**src/rtl/clock_mode_ctrl_if.sv**
```systemverilog
// ============================================================================
// Module      : clock_mode_ctrl_if
// Description : Button, halt and clock-switch control signals of clock_mode_ctrl.
// Revision    : 1.0 - initial release
// ============================================================================
`default_nettype none

interface clock_mode_ctrl_if;
    logic mode_btn;
    logic step_btn;
    logic hlt;
    logic sel;
    logic man_clk;
    logic settling;
    logic run_active;

    modport master (
        output mode_btn, step_btn, hlt,
        input  sel, man_clk, settling, run_active
    );

    modport slave (
        input  mode_btn, step_btn, hlt,
        output sel, man_clk, settling, run_active
    );
endinterface

`default_nettype wire

```
**src/rtl/clock_mode_ctrl.sv**
```systemverilog
// ============================================================================
// Module      : clock_mode_ctrl
// Description : Debounced manual/auto clock-source controller with single-step.
//               Optional macro CLKCTRL_HLT_AUTOSTOP_EN: hlt leaves AUTO.
// Revision    : 1.0 - initial release
// ============================================================================
`default_nettype none

module clock_mode_ctrl #(
    parameter int DEBOUNCE_CYCLES  = 16,
    parameter int SETTLE_CYCLES    = 8,
    parameter int STEP_HIGH_CYCLES = 4
) (
    input  wire logic        clk,
    input  wire logic        rst_n,
    clock_mode_ctrl_if.slave bus
);

    localparam logic [15:0] c_DB_LAST     = 16'(DEBOUNCE_CYCLES - 1);
    localparam logic [7:0]  c_SETTLE_LAST = 8'(SETTLE_CYCLES - 1);
    localparam logic [7:0]  c_STEP_LAST   = 8'(STEP_HIGH_CYCLES - 1);

    typedef enum logic [1:0] {
        MANUAL    = 2'd0,
        SETTLE_UP = 2'd1,
        AUTO      = 2'd2,
        SETTLE_DN = 2'd3
    } state_t;

    logic [1:0] w_raw;
    logic [1:0] w_evt;
    logic       w_mode_evt;
    logic       w_step_evt;

    assign w_raw      = {bus.step_btn, bus.mode_btn};
    assign w_mode_evt = w_evt[0];
    assign w_step_evt = w_evt[1];

    generate
        for (genvar g = 0; g < 2; g++) begin : g_btn
            logic        r_s1;
            logic        r_s2;
            logic        r_deb;
            logic        r_deb_d;
            logic [15:0] r_cnt;

            always_ff @(posedge clk) begin
                if (!rst_n) begin
                    r_s1    <= 1'b0;
                    r_s2    <= 1'b0;
                    r_deb   <= 1'b0;
                    r_deb_d <= 1'b0;
                    r_cnt   <= 16'd0;
                end else begin
                    r_s1    <= w_raw[g];
                    r_s2    <= r_s1;
                    r_deb_d <= r_deb;
                    // Any cycle agreeing with the accepted level restarts the count
                    if (r_s2 == r_deb) begin
                        r_cnt <= 16'd0;
                    end else if (r_cnt == c_DB_LAST) begin
                        r_deb <= r_s2;
                        r_cnt <= 16'd0;
                    end else begin
                        r_cnt <= r_cnt + 16'd1;
                    end
                end
            end

            assign w_evt[g] = r_deb & ~r_deb_d;
        end
    endgenerate

    state_t     r_state;
    state_t     w_state_nxt;
    logic [7:0] r_set_cnt;
    logic [7:0] r_step_cnt;
    logic       r_sel;
    logic       r_man_clk;
    logic       r_settling;
    logic       r_run_active;
    logic       w_auto_stop;
    logic       w_step_start;

`ifdef CLKCTRL_HLT_AUTOSTOP_EN
    assign w_auto_stop = w_mode_evt | bus.hlt;
`else
    assign w_auto_stop = w_mode_evt;
`endif

    always_comb begin
        w_state_nxt  = r_state;
        w_step_start = 1'b0;
        case (r_state)
            MANUAL: begin
                if (w_mode_evt && !bus.hlt && !r_man_clk) begin
                    w_state_nxt = SETTLE_UP;
                end else if (w_step_evt && !r_man_clk) begin
                    w_step_start = 1'b1;
                end
            end
            SETTLE_UP: begin
                if (r_set_cnt == c_SETTLE_LAST) w_state_nxt = AUTO;
            end
            AUTO: begin
                if (w_auto_stop) w_state_nxt = SETTLE_DN;
            end
            SETTLE_DN: begin
                if (r_set_cnt == c_SETTLE_LAST) w_state_nxt = MANUAL;
            end
            default: w_state_nxt = MANUAL;
        endcase
    end

    // Outputs are registered from the next state so they change on the transition edge
    always_ff @(posedge clk) begin
        if (!rst_n) begin
            r_state      <= MANUAL;
            r_set_cnt    <= 8'd0;
            r_sel        <= 1'b0;
            r_settling   <= 1'b0;
            r_run_active <= 1'b0;
        end else begin
            r_state      <= w_state_nxt;
            r_set_cnt    <= (w_state_nxt != r_state) ? 8'd0 : r_set_cnt + 8'd1;
            r_sel        <= (w_state_nxt == SETTLE_UP) || (w_state_nxt == AUTO);
            r_settling   <= (w_state_nxt == SETTLE_UP) || (w_state_nxt == SETTLE_DN);
            r_run_active <= (w_state_nxt == AUTO);
        end
    end

    always_ff @(posedge clk) begin
        if (!rst_n) begin
            r_man_clk  <= 1'b0;
            r_step_cnt <= 8'd0;
        end else if (w_step_start) begin
            r_man_clk  <= 1'b1;
            r_step_cnt <= 8'd0;
        end else if (r_man_clk) begin
            if (r_step_cnt == c_STEP_LAST) begin
                r_man_clk <= 1'b0;
            end
            r_step_cnt <= r_step_cnt + 8'd1;
        end
    end

    assign bus.sel        = r_sel;
    assign bus.man_clk    = r_man_clk;
    assign bus.settling   = r_settling;
    assign bus.run_active = r_run_active;

endmodule

`default_nettype wire

```
**src/flat_wrapper.sv**
```systemverilog
// flat-port wrapper written by rule: the top's interface ports become plain ports
module clock_mode_ctrl_flat 
#(
    parameter int DEBOUNCE_CYCLES  = 16,
    parameter int SETTLE_CYCLES    = 8,
    parameter int STEP_HIGH_CYCLES = 4
)
  (clk, rst_n, bus_mode_btn, bus_step_btn, bus_hlt, bus_sel, bus_man_clk, bus_settling, bus_run_active);
  clock_mode_ctrl_if bus_i ();
  input  wire logic clk;
  input  wire logic rst_n;
  input wire logic [$bits(bus_i.mode_btn)-1:0] bus_mode_btn;
  input wire logic [$bits(bus_i.step_btn)-1:0] bus_step_btn;
  input wire logic [$bits(bus_i.hlt)-1:0] bus_hlt;
  output wire logic [$bits(bus_i.sel)-1:0] bus_sel;
  output wire logic [$bits(bus_i.man_clk)-1:0] bus_man_clk;
  output wire logic [$bits(bus_i.settling)-1:0] bus_settling;
  output wire logic [$bits(bus_i.run_active)-1:0] bus_run_active;
  assign bus_i.mode_btn = bus_mode_btn;
  assign bus_i.step_btn = bus_step_btn;
  assign bus_i.hlt = bus_hlt;
  assign bus_sel = bus_i.sel;
  assign bus_man_clk = bus_i.man_clk;
  assign bus_settling = bus_i.settling;
  assign bus_run_active = bus_i.run_active;
  clock_mode_ctrl #(.DEBOUNCE_CYCLES(DEBOUNCE_CYCLES), .SETTLE_CYCLES(SETTLE_CYCLES), .STEP_HIGH_CYCLES(STEP_HIGH_CYCLES)) u_core (.clk(clk), .rst_n(rst_n), .bus(bus_i));
endmodule
```
**config.mk**
```make
export PLATFORM = asap7
export DESIGN_NAME = clock_mode_ctrl_flat
export DESIGN_NICKNAME = d
export VERILOG_FILES = /design/src/rtl/clock_mode_ctrl_if.sv /design/src/rtl/clock_mode_ctrl.sv /design/src/flat_wrapper.sv
export SDC_FILE = /design/constraint.sdc
export NUM_CORES = 1
export LEC_CHECK = 0
export BUFFER_PORTS_ARGS = -buffer_cell BUFx4_ASAP7_75t_R
export CAP_MARGIN = 20
export CORE_ASPECT_RATIO = 1.5
export CORE_UTILIZATION = 50
export CORNER = TC
export CTS_CLUSTER_SIZE = 40
export DETAILED_ROUTE_END_ITERATION = 6
export PLACE_DENSITY = 0.69
export SLEW_MARGIN = 20
export SYNTH_ARGS = -nofsm -noshare
export SYNTH_HDL_FRONTEND = slang
export SYNTH_SLANG_ARGS = --single-unit
```
**constraint.sdc**
```tcl
# times in ps, capacitances in fF
create_clock -name clk -period 340 [get_ports clk]
set_input_delay 68 -clock clk [delete_from_list [all_inputs] [get_ports clk]]
set_output_delay 68 -clock clk [all_outputs]
set_load 0.5 [all_outputs]
```
==> results_dict.tcl, run 1 <==
set metrics [dict create \
    place.gp.congestion 0.502 \
    multi_input_area_um2 18.7 \
    numCtsBuffers 9 \
    dp_hpwl_um 372 \
    dieHeight_um 12.7 \
    drc 0 \
    slew_headroom_pct 75.4 \
    cts_sinks 61 \
    port_buffers 8 \
    ys_ff_latch 61 \
    timing.final.crit_period_ps 271 \
    chipWidth_um 9.14 \
    h-tree-depth 3 \
    syn_nets 278 \
    vias_per_cell 6.25 \
    hold_slack_ps 29.8 \
    drt_iter0_drc 25 \
    slew_viol_final 0 \
    vdd_drop_max_mv 2.08 \
    io_pins 9 \
    worst_setup_path_end_kind "flip-flop" \
    vias 2280 \
    gr-usage-all-layers_pct 5.97 \
    placeableCoreArea_um2 74.5 \
    arrival_ps 319 \
    final.setup.tns_ps 0 \
    syn_area_per_cell_um2 0.140 \
    drt_pass1_iterations 3 \
    maxCapViolations 0 \
    insertion_delay_ps 61 \
    grt_pass1_vias 2197 \
    fin_nets 287 \
    most-common-layout-cells "61 x DFFHQNx1, 35 x AND3x1, 28 x NAND2x1, 21 x OR3x1, 19 x INVx1" \
    fmax_mhz 3690 \
    path_class "flip-flop to flip-flop" \
    hold_buffers 0 \
    ys_types 25 \
    final-setup-viol-count 0 \
    die-area_um2 116 \
    final_common_cell "DFFHQNx1" \
    synth_area_um2 38.2 \
    yosysWarnings 1 \
    cts_tree "built" \
    drt_wl_total_um 516 \
    powerDensity_mw_per_mm2 8480 \
    min_period_over_period_pct 79.6 \
    postSynthCellCount 273 \
    routedWlPerCell_um 1.41 \
    place_area_um2 40.4 \
    skew_ps 5.84 \
    initial_core_util_pct 51.3 \
    crit_fanout 10 \
    leakagePower_nw 37.3 \
    outcome "complete, no violations" \
    hp-class "primary input to flip-flop" \
    fillers 403 \
    startpoint_type "flip-flop" \
    cts_resized 0 \
    regArea_um2 17.8 \
    path_clk_slew_ps 28 \
    postRouteAntennaNets 0 \
    cts_root_buffer "BUFx2" \
    required_ps 389 \
    drive_gt1_share_pct 25.4 \
    grt_setup_unrepaired "false" \
    grt_pass1_wl_um 900 \
    grt_max_degree 21 \
    worst_slew_pin_slew_ps 78.7 \
    synth-seq-area-share_pct 46.6 \
    grt.overflow.total 0 \
    clockBufferDepth 2 \
    syn2layout_area_growth_pct 9.43 \
    finalHoldViolations 0 \
    postCtsSetupRepairBufs 0 \
    fin_area_um2 41.8 \
    row_count 39 \
    diodes 0 \
]
[power by group]
group | internal, mW | switching (mW) | leakage, nW
Combinational | 0.00461 | 0.00426 | 22.5
Clock | 0.0605 | 0.0707 | 1.47
Sequential | 0.213 | 0.00186 | 13.4
Total | 0.278 | 0.0768 | 37.3
[layout make-up]
class	instances	share of cell area (%)
sequential	61	42.6
inverter	19	1.99
timing repair buffer	8	1.95
tap	78	5.44
multi-input combinational	183	44.7
clock buffer	16	3.31
[synth_stat cells, drive strengths merged]
cell | n | area share (%)
OR2 | 6 | 1.4
OA21 | 5 | 1.3
OR4 | 13 | 3.5
AND3 | 35 | 8.0
OA211 | 8 | 2.4
NOR3 | 1 | 0.42
AND4 | 11 | 2.9
AOI21 | 1 | 0.31
NOR2 | 4 | 0.92
DFFHQN | 61 | 47
OR5 | 6 | 1.8
XNOR2 | 1 | 0.42
AO21 | 2 | 0.46
OR3 | 21 | 4.8
AND5 | 1 | 0.76
INV | 19 | 2.2
BUF | 10 | 2.3
OA31 | 2 | 1.1
AND2 | 15 | 3.4
OAI21 | 11 | 3.4
NAND2 | 28 | 6.4
AOI211 | 1 | 0.46
XOR2 | 11 | 4.6
[metal layers]
layer | track usage [%] | wire [um]
M6 | 0 | 0
M5 | 3.55 | 19
M3 | 11.7 | 263
M2 | 12.2 | 215
M4 | 1.96 | 18
M7 | 0 | 0
[worst paths after layout]
check                                       from                              endpoint  slack (ps)  cells after the start
min reg2reg      u_core.g_btn[1].r_s1$_SDFF_PN0_       u_core.g_btn[1].r_s2$_SDFF_PN0_          49                      1
min                                 bus_step_btn       u_core.g_btn[1].r_s1$_SDFF_PN0_          30                      2
max          u_core.g_btn[0].r_cnt[0]$_SDFF_PP0_  u_core.g_btn[0].r_cnt[15]$_SDFF_PP0_          69                      4
max reg2reg  u_core.g_btn[0].r_cnt[0]$_SDFF_PP0_  u_core.g_btn[0].r_cnt[15]$_SDFF_PP0_          69                      4
[cell families after synthesis]
| family | synth area share, % |
|---|---|
| flip-flops | 46.6 |
| AO/OA/AOI/OAI | 9.51 |
| buffers and inverters | 4.47 |
| AND/OR/NAND/NOR | 34.4 |
| XOR/XNOR | 5.04 |
[sequential cells by signal (all words and copies together) (netlist names)]
signal,flops
u_core.g_btn.r_s2,2
u_core.r_step_cnt,8
u_core.bus.settling,1
u_core.g_btn.r_deb_d,2
u_core.g_btn.r_cnt,32
u_core.g_btn.r_s1,2
u_core.r_state,1
u_core.r_set_cnt,8
u_core.bus.sel,1
u_core.g_btn.r_deb,2
u_core.bus.run_active,1
u_core.bus.man_clk,1
[stage by stage]
step	worst slack (ps)	cells	power [mW]	util (%)
CTS	69.9	365	0.357	56.1
global route	60.6	365	0.365	56.1
global placement	74.5	349	0.233	54.2
finish	69.4	365	0.355	56.1
floorplan	86.4	273	0.232	-
detailed placement	72.3	349	0.233	54.2
[worst max-delay path: stages (launching register included)]
cell	delay (ps)
DFFHQNx1	75
OR5x1	76
OR4x1	52
XOR2x2	36
AND2x2	19
Note: power is estimated with default switching activity, not from simulation.
==> run 2: changes to the inputs <==
ABC_AREA = 1   (was unset)
PLACE_DENSITY = 0.68   (was 0.69)
clock period = 260 ps   (was 340 ps; I/O delays follow)
==> results_dict.tcl, run 2 <==
set metrics [dict create \
    fin_nets 382 \
    ys_async_sr_fraction_pct 0 \
    reg.largest.list "u_core.g_btn.r_cnt x32, u_core.r_set_cnt x8, u_core.r_step_cnt x8" \
    final-setup-viol-count 0 \
    syn_area_per_cell_um2 0.133 \
    finalHoldViolations 0 \
    worst_setup_path_end_kind "flip-flop" \
    synth_area_um2 46.7 \
    path_buf_inv 0 \
    startpoint_type "flip-flop" \
    placed_cells 452 \
    arrival_ps 296 \
    r2r_end "u_core.g_btn[0].r_cnt[6]$_SDFF_PP0_" \
    cp_slowest_cell "DFFHQNx1" \
    synth-seq-area-share_pct 38.1 \
    final_common_cell "DFFHQNx1" \
    powerDensity_mw_per_mm2 9420 \
    netlist_top_cells_count "61 x DFFHQNx1, 52 x NOR2x1, 39 x INVx1" \
    io_pins 9 \
    outcome "complete, no violations" \
    largest_register_ffs 32 \
    wl_m2_um 247 \
    slew_headroom_pct 69.0 \
    dp_hpwl_um 492 \
    hold_buffers 0 \
    die-area_um2 137 \
    insertion_delay_ps 62 \
    grt_max_degree 15 \
    cts_root_buffer "BUFx4" \
    postRouteAntennaNets 0 \
    fillers 469 \
    timing.final.crit_period_ps 247 \
    max_stage_delay_ps 65 \
    drc 0 \
    synth_ff_type "DFFHQNx1" \
    path_delay_family "simple AND/OR/NAND/NOR gates" \
    hold_slack_ps 15.5 \
    synth.most_common_cell "DFFHQNx1" \
    syn2layout_area_growth_pct 11.3 \
    min_from "bus_step_btn" \
    grt_pass1_wl_um 1120 \
    diodes 0 \
    grt.overflow.total 0 \
    synth_area_leader_cell "DFFHQNx1" \
    most-common-layout-cells "61 x DFFHQNx1, 52 x NOR2x1, 39 x INVx1, 29 x NAND2x1, 24 x AOI21x1" \
    finalPower_mw 0.489 \
    chipWidth_um 9.89 \
    stdcell_count 468 \
    initial_core_util_pct 51.3 \
    placeableCoreArea_um2 90.9 \
    grt_pass1_vias 2701 \
    cts_sinks 61 \
    min_period_over_period_pct 94.8 \
    cts_resized 0 \
    r2r_start "u_core.g_btn[0].r_cnt[0]$_SDFF_PP0_" \
    maxCapViolations 0 \
    drt_pass1_iterations 4 \
    fmax_mhz 4060 \
    port_buffers 8 \
    cts_tree "built" \
    drive_gt1_share_pct 23.6 \
    crit_fanout 7 \
    h-tree-depth 3 \
    ys_ff_latch 61 \
    vias 2736 \
    leakagePower_nw 46.2 \
    vias_per_cell 5.85 \
    hp-class "primary input to flip-flop" \
    grt_setup_unrepaired "false" \
    postCtsSetupRepairBufs 0 \
    skew_ps 3.61 \
    worst_slew_pin_slew_ps 99.1 \
    syn_nets 356 \
    routedWlPerCell_um 1.36 \
    hold_depth 2 \
    dr_wl_m4_um 21 \
    r2r_setup_slack_ps 13 \
    slew_viol_final 0 \
    postSynthCellCount 351 \
    row_count 43 \
    wl_m3_um 355 \
    gr-usage-all-layers_pct 6.26 \
    drt_iter0_drc 22 \
    vdd_drop_max_mv 2.76 \
    clockBufferDepth 2 \
    numCtsBuffers 9 \
    yosysWarnings 1 \
    synth.top_cells.by_area "DFFHQNx1 38%, NOR2x1 9.8%, AOI21x1 6.0%" \
    synth_top_area_share_pct 38.1 \
    whs_endpoint "u_core.g_btn[1].r_s1$_SDFF_PN0_" \
    crit_chain "NOR2x2, AND2x4, NAND2x2, NOR2x1, NAND2x1, XNOR2x2, NOR2x1" \
    largest-register "u_core.g_btn.r_cnt" \
    drt_wl_total_um 637 \
    crit_path_frequent_cell "NOR2x1" \
    ys_types 32 \
    path_clk_slew_ps 21 \
    path_class "flip-flop to flip-flop" \
    rr_worst_depth 7 \
    final.setup.tns_ps 0 \
    dieHeight_um 13.8 \
    place.gp.congestion 0.549 \
    required_ps 309 \
]
[run 2: changes by cell type after synthesis, sizes merged, moves of 14 or more]
cell   delta
OR3      -19
NOR2     +52
NAND3    +16
AND3     -14
AOI21    +23
INV      +25
[run 2: worst max path at each step]
stage | startpoint | endpoint | cells past startpoint
finish | u_core.g_btn[0].r_cnt[0]$_SDFF_PP0_ | u_core.g_btn[0].r_cnt[6]$_SDFF_PP0_ | 7
global route | u_core.g_btn[0].r_cnt[0]$_SDFF_PP0_ | u_core.g_btn[0].r_cnt[11]$_SDFF_PP0_ | 8
detailed placement | u_core.g_btn[0].r_cnt[0]$_SDFF_PP0_ | u_core.g_btn[0].r_cnt[6]$_SDFF_PP0_ | 7
floorplan | u_core.g_btn[0].r_cnt[0]$_SDFF_PP0_ | u_core.g_btn[0].r_cnt[11]$_SDFF_PP0_ | 8
global placement | u_core.g_btn[0].r_cnt[0]$_SDFF_PP0_ | u_core.g_btn[0].r_cnt[6]$_SDFF_PP0_ | 7
CTS | u_core.g_btn[0].r_cnt[0]$_SDFF_PP0_ | u_core.g_btn[0].r_cnt[6]$_SDFF_PP0_ | 7
[run 2: cells by family (layout without fill, tap and decap cells)]
logic type / Yosys count / in the layout / synth area share, %
AOI/OAI and AO/OA: 55 / 55 / 13.0
xor gates and xnor gates: 18 / 18 / 6.19
buffers and inverters: 49 / 80 / 5.88
DFF: 61 / 61 / 38.1
and+or+nand+nor: 168 / 168 / 36.8
[run 2: layer usage]
| metal | GRT usage [%] | part of all wire (%) | up-vias |
|---|---|---|---|
| M7 | 0 | 0 | - |
| M6 | 0 | 0 | 0 |
| M4 | 2.11 | 3.3 | 15 |
| M1 | - | - | 1193 |
| M5 | 2.34 | 2.2 | 0 |
| M3 | 13.8 | 56 | 51 |
| M2 | 12.1 | 39 | 1477 |
[run 2: worst reg2reg max path, stage delays in order, from the launching register on]
cell and delay [ps]:
DFFHQNx1 65, NOR2x2 19, AND2x4 24, NAND2x2 25, NOR2x1 34, NAND2x1 21, XNOR2x2 38, NOR2x1 10
[run 2: power breakdown]
part | switching (mW) | total [mW] | leakage, nW | internal [mW]
clock | 0.103 | 0.194 | 1.78 | 0.0912
sequential | 0.00166 | 0.280 | 13.4 | 0.279
combinational | 0.00814 | 0.0152 | 31.0 | 0.00706
total | 0.112 | 0.489 | 46.1 | 0.377
[run 2: through the flow]
step           cell area, um2  util [%]  worst slack (ps)
6_report                 51.9      57.1              13.5
2_1_floorplan            46.7         -              6.89
3_3_place_gp             50.4      55.4              14.7
5_1_grt                  51.9      57.1              2.67
4_1_cts                  51.9      57.1              13.8
3_5_place_dp             50.4      55.4              10.2
[run 2: area by class of cell]
type                       count  area, um2  share of cell area (%)
tap                           86       2.51                    4.83
timing repair buffer          20       1.92                    3.70
clock buffer                  13       1.34                    2.58
clock inverter                 3      0.219                   0.421
multi-input combinational    241       26.1                    50.3
sequential                    61       17.8                    34.2
inverter                      44       2.04                    3.93
==> run 3: changes to the inputs <==
CELL_PAD_IN_SITES_DETAIL_PLACEMENT = 1   (was unset)
CELL_PAD_IN_SITES_GLOBAL_PLACEMENT = 1   (was unset)
CORE_MARGIN = 2.5   (was unset)
PLACE_DENSITY = unset   (was 0.68)
PLACE_DENSITY_LB_ADDON = 0.1   (was unset)
==> results_dict.tcl, run 3 (same netlist as run 2, synthesis figures left out) <==
set metrics [dict create \
    outcome "complete, no violations" \
    routedWlPerCell_um 1.54 \
    fin_nets 385 \
    most-common-layout-cells "61 x DFFHQNx1, 52 x NOR2x1, 39 x INVx1, 29 x NAND2x1, 24 x AOI21x1" \
    clockBufferDepth 2 \
    insertion_delay_ps 61 \
    crit_fanout 4 \
    grt.overflow.total 0 \
    pwr-share-comb_pct 3.0 \
    placeableCoreArea_um2 90.9 \
    worst_slew_pin_slew_ps 101 \
    cts_root_buffer "BUFx4" \
    r2r_setup_slack_ps 14 \
    skew_ps 3.75 \
    io_pins 9 \
    whs_endpoint "u_core.g_btn[0].r_s1$_SDFF_PN0_" \
    maxCapViolations 0 \
    drt_wl_total_um 722 \
    max_stage_delay_ps 65 \
    worst_setup_path_end_kind "flip-flop" \
    port_buffers 8 \
    powerDensity_mw_per_mm2 9840 \
    path_class "flip-flop to flip-flop" \
    drc 0 \
    drt_iter0_drc 35 \
    hold_depth 2 \
    final-setup-viol-count 0 \
    grt_setup_unrepaired "false" \
    stdcell_count 470 \
    finalPower_mw 0.517 \
    grt_max_degree 15 \
    crit_chain "NOR2x1, NAND2x1, INVx1, AND2x2, INVx1, NOR2x1, XOR2x2, NOR2x1" \
    wl_m3_um 416 \
    wl_m2_um 261 \
    r2r_start "u_core.g_btn[1].r_cnt[0]$_SDFF_PP0_" \
    cts_tree "built" \
    slew_headroom_pct 68.5 \
    power_switching_share_pct 21.5 \
    largest_register_ffs 32 \
    seqPwrFrac_pct 54.3 \
    chipWidth_um 12.9 \
    place.gp.congestion 0.540 \
    path_clk_slew_ps 21 \
    syn2layout_area_growth_pct 12.6 \
    vias 2745 \
    final_common_cell "DFFHQNx1" \
    vdd_drop_max_mv 3.78 \
    min_from "bus_mode_btn" \
    reg.largest.list "u_core.g_btn.r_cnt x32, u_core.r_set_cnt x8, u_core.r_step_cnt x8" \
    drive_gt1_share_pct 24.2 \
    grt_pass1_wl_um 1240 \
    vias_per_cell 5.84 \
    leakagePower_nw 47.5 \
    dieHeight_um 16.8 \
    slew_viol_final 0 \
    dp_hpwl_um 573 \
    finalHoldViolations 0 \
    initial_core_util_pct 51.3 \
    h-tree-depth 3 \
    r2r_end "u_core.g_btn[1].r_cnt[8]$_SDFF_PP0_" \
    largest-register "u_core.g_btn.r_cnt" \
    fmax_mhz 4060 \
    hp-class "primary input to flip-flop" \
    hold_slack_ps 15.9 \
    switchingPower_mw 0.111 \
    diodes 0 \
    cp_slowest_cell "DFFHQNx1" \
    placed_cells 455 \
    row_count 43 \
    grt_pass1_vias 2949 \
    crit_path_frequent_cell "NOR2x1" \
    dr_wl_m4_um 25 \
    min_period_over_period_pct 94.8 \
    rr_worst_depth 8 \
    gr-usage-all-layers_pct 4.32 \
    final.setup.tns_ps 0 \
    arrival_ps 295 \
    drt_pass1_iterations 2 \
    p_int_mw 0.406 \
    startpoint_type "flip-flop" \
    numCtsBuffers 9 \
    die-area_um2 217 \
    cts_sinks 61 \
    p_clk_share_pct 42.7 \
    postRouteAntennaNets 0 \
    required_ps 309 \
    timing.final.crit_period_ps 246 \
]
==> run 3: layout make-up <==
type,count,area (um2)
fillers,681,38.4
repair buffers,23,2.25
well taps,86,2.51
clock inverters,2,0.146
inverters,44,2.04
clock buffers,13,1.65
flip-flops and latches,61,17.8
multi-input cells,241,26.1
==> run 3: worst max-delay path, delay by kind of cell (launching register included) <==
family | cells | cell delay [ps]
buf+inv | 2 | 36
flops | 1 | 65
simple gates | 5 | 99
xor+xnor | 1 | 33
==> run 3: power groups by stage <==
stage / clock, mW / sequential [mW] / combinational, mW
finish: 0.221 / 0.280 / 0.0155
global route: 0.233 / 0.280 / 0.0163
CTS: 0.223 / 0.281 / 0.0157
detailed placement: 0 / 0.292 / 0.0156
global placement: 0 / 0.292 / 0.0154
floorplan: 0 / 0.292 / 0.0128
==> run 3: what timing repair did <==
action                                  CTS  global route
hold buffers                              0             0
setup buffers                             0             0
endpoints found under the setup margin    0             4
resized for setup                         0             1
==> run 3: how the worst max path moves through the flow <==
stage | start | endpoint | slack, ps | cells past startpoint
3_3_place_gp | u_core.g_btn[1].r_cnt[0]$_SDFF_PP0_ | u_core.g_btn[1].r_cnt[12]$_SDFF_PP0_ | 11 | 7
4_1_cts | u_core.g_btn[1].r_cnt[0]$_SDFF_PP0_ | u_core.g_btn[1].r_cnt[12]$_SDFF_PP0_ | 4 | 7
5_1_grt | u_core.g_btn[1].r_cnt[0]$_SDFF_PP0_ | u_core.g_btn[1].r_cnt[8]$_SDFF_PP0_ | 3 | 8
6_report | u_core.g_btn[1].r_cnt[0]$_SDFF_PP0_ | u_core.g_btn[1].r_cnt[8]$_SDFF_PP0_ | 14 | 8
2_1_floorplan | u_core.g_btn[0].r_cnt[0]$_SDFF_PP0_ | u_core.g_btn[0].r_cnt[11]$_SDFF_PP0_ | 7 | 8
3_5_place_dp | u_core.g_btn[1].r_cnt[0]$_SDFF_PP0_ | u_core.g_btn[1].r_cnt[12]$_SDFF_PP0_ | 4 | 7
==> run 3: per-stage QoR <==
stage | setup WS (ps) | utilization (%) | cell area [um2]
floorplan | 6.89 | - | 46.7
global placement | 10.6 | 55.8 | 50.7
detailed placement | 3.64 | 55.8 | 50.7
CTS | 4.11 | 57.8 | 52.5
global route | 2.87 | 57.8 | 52.5
finish | 13.5 | 57.8 | 52.5
==> run 3: metal layers <==
metal,up-vias,global-route usage [%],share of wire (%)
M1,1198,-,-
M2,1490,7.34,36
M3,40,10.3,58
M4,17,1.47,3.5
M5,0,1.57,2.5
M6,0,0,0
M7,-,0,0
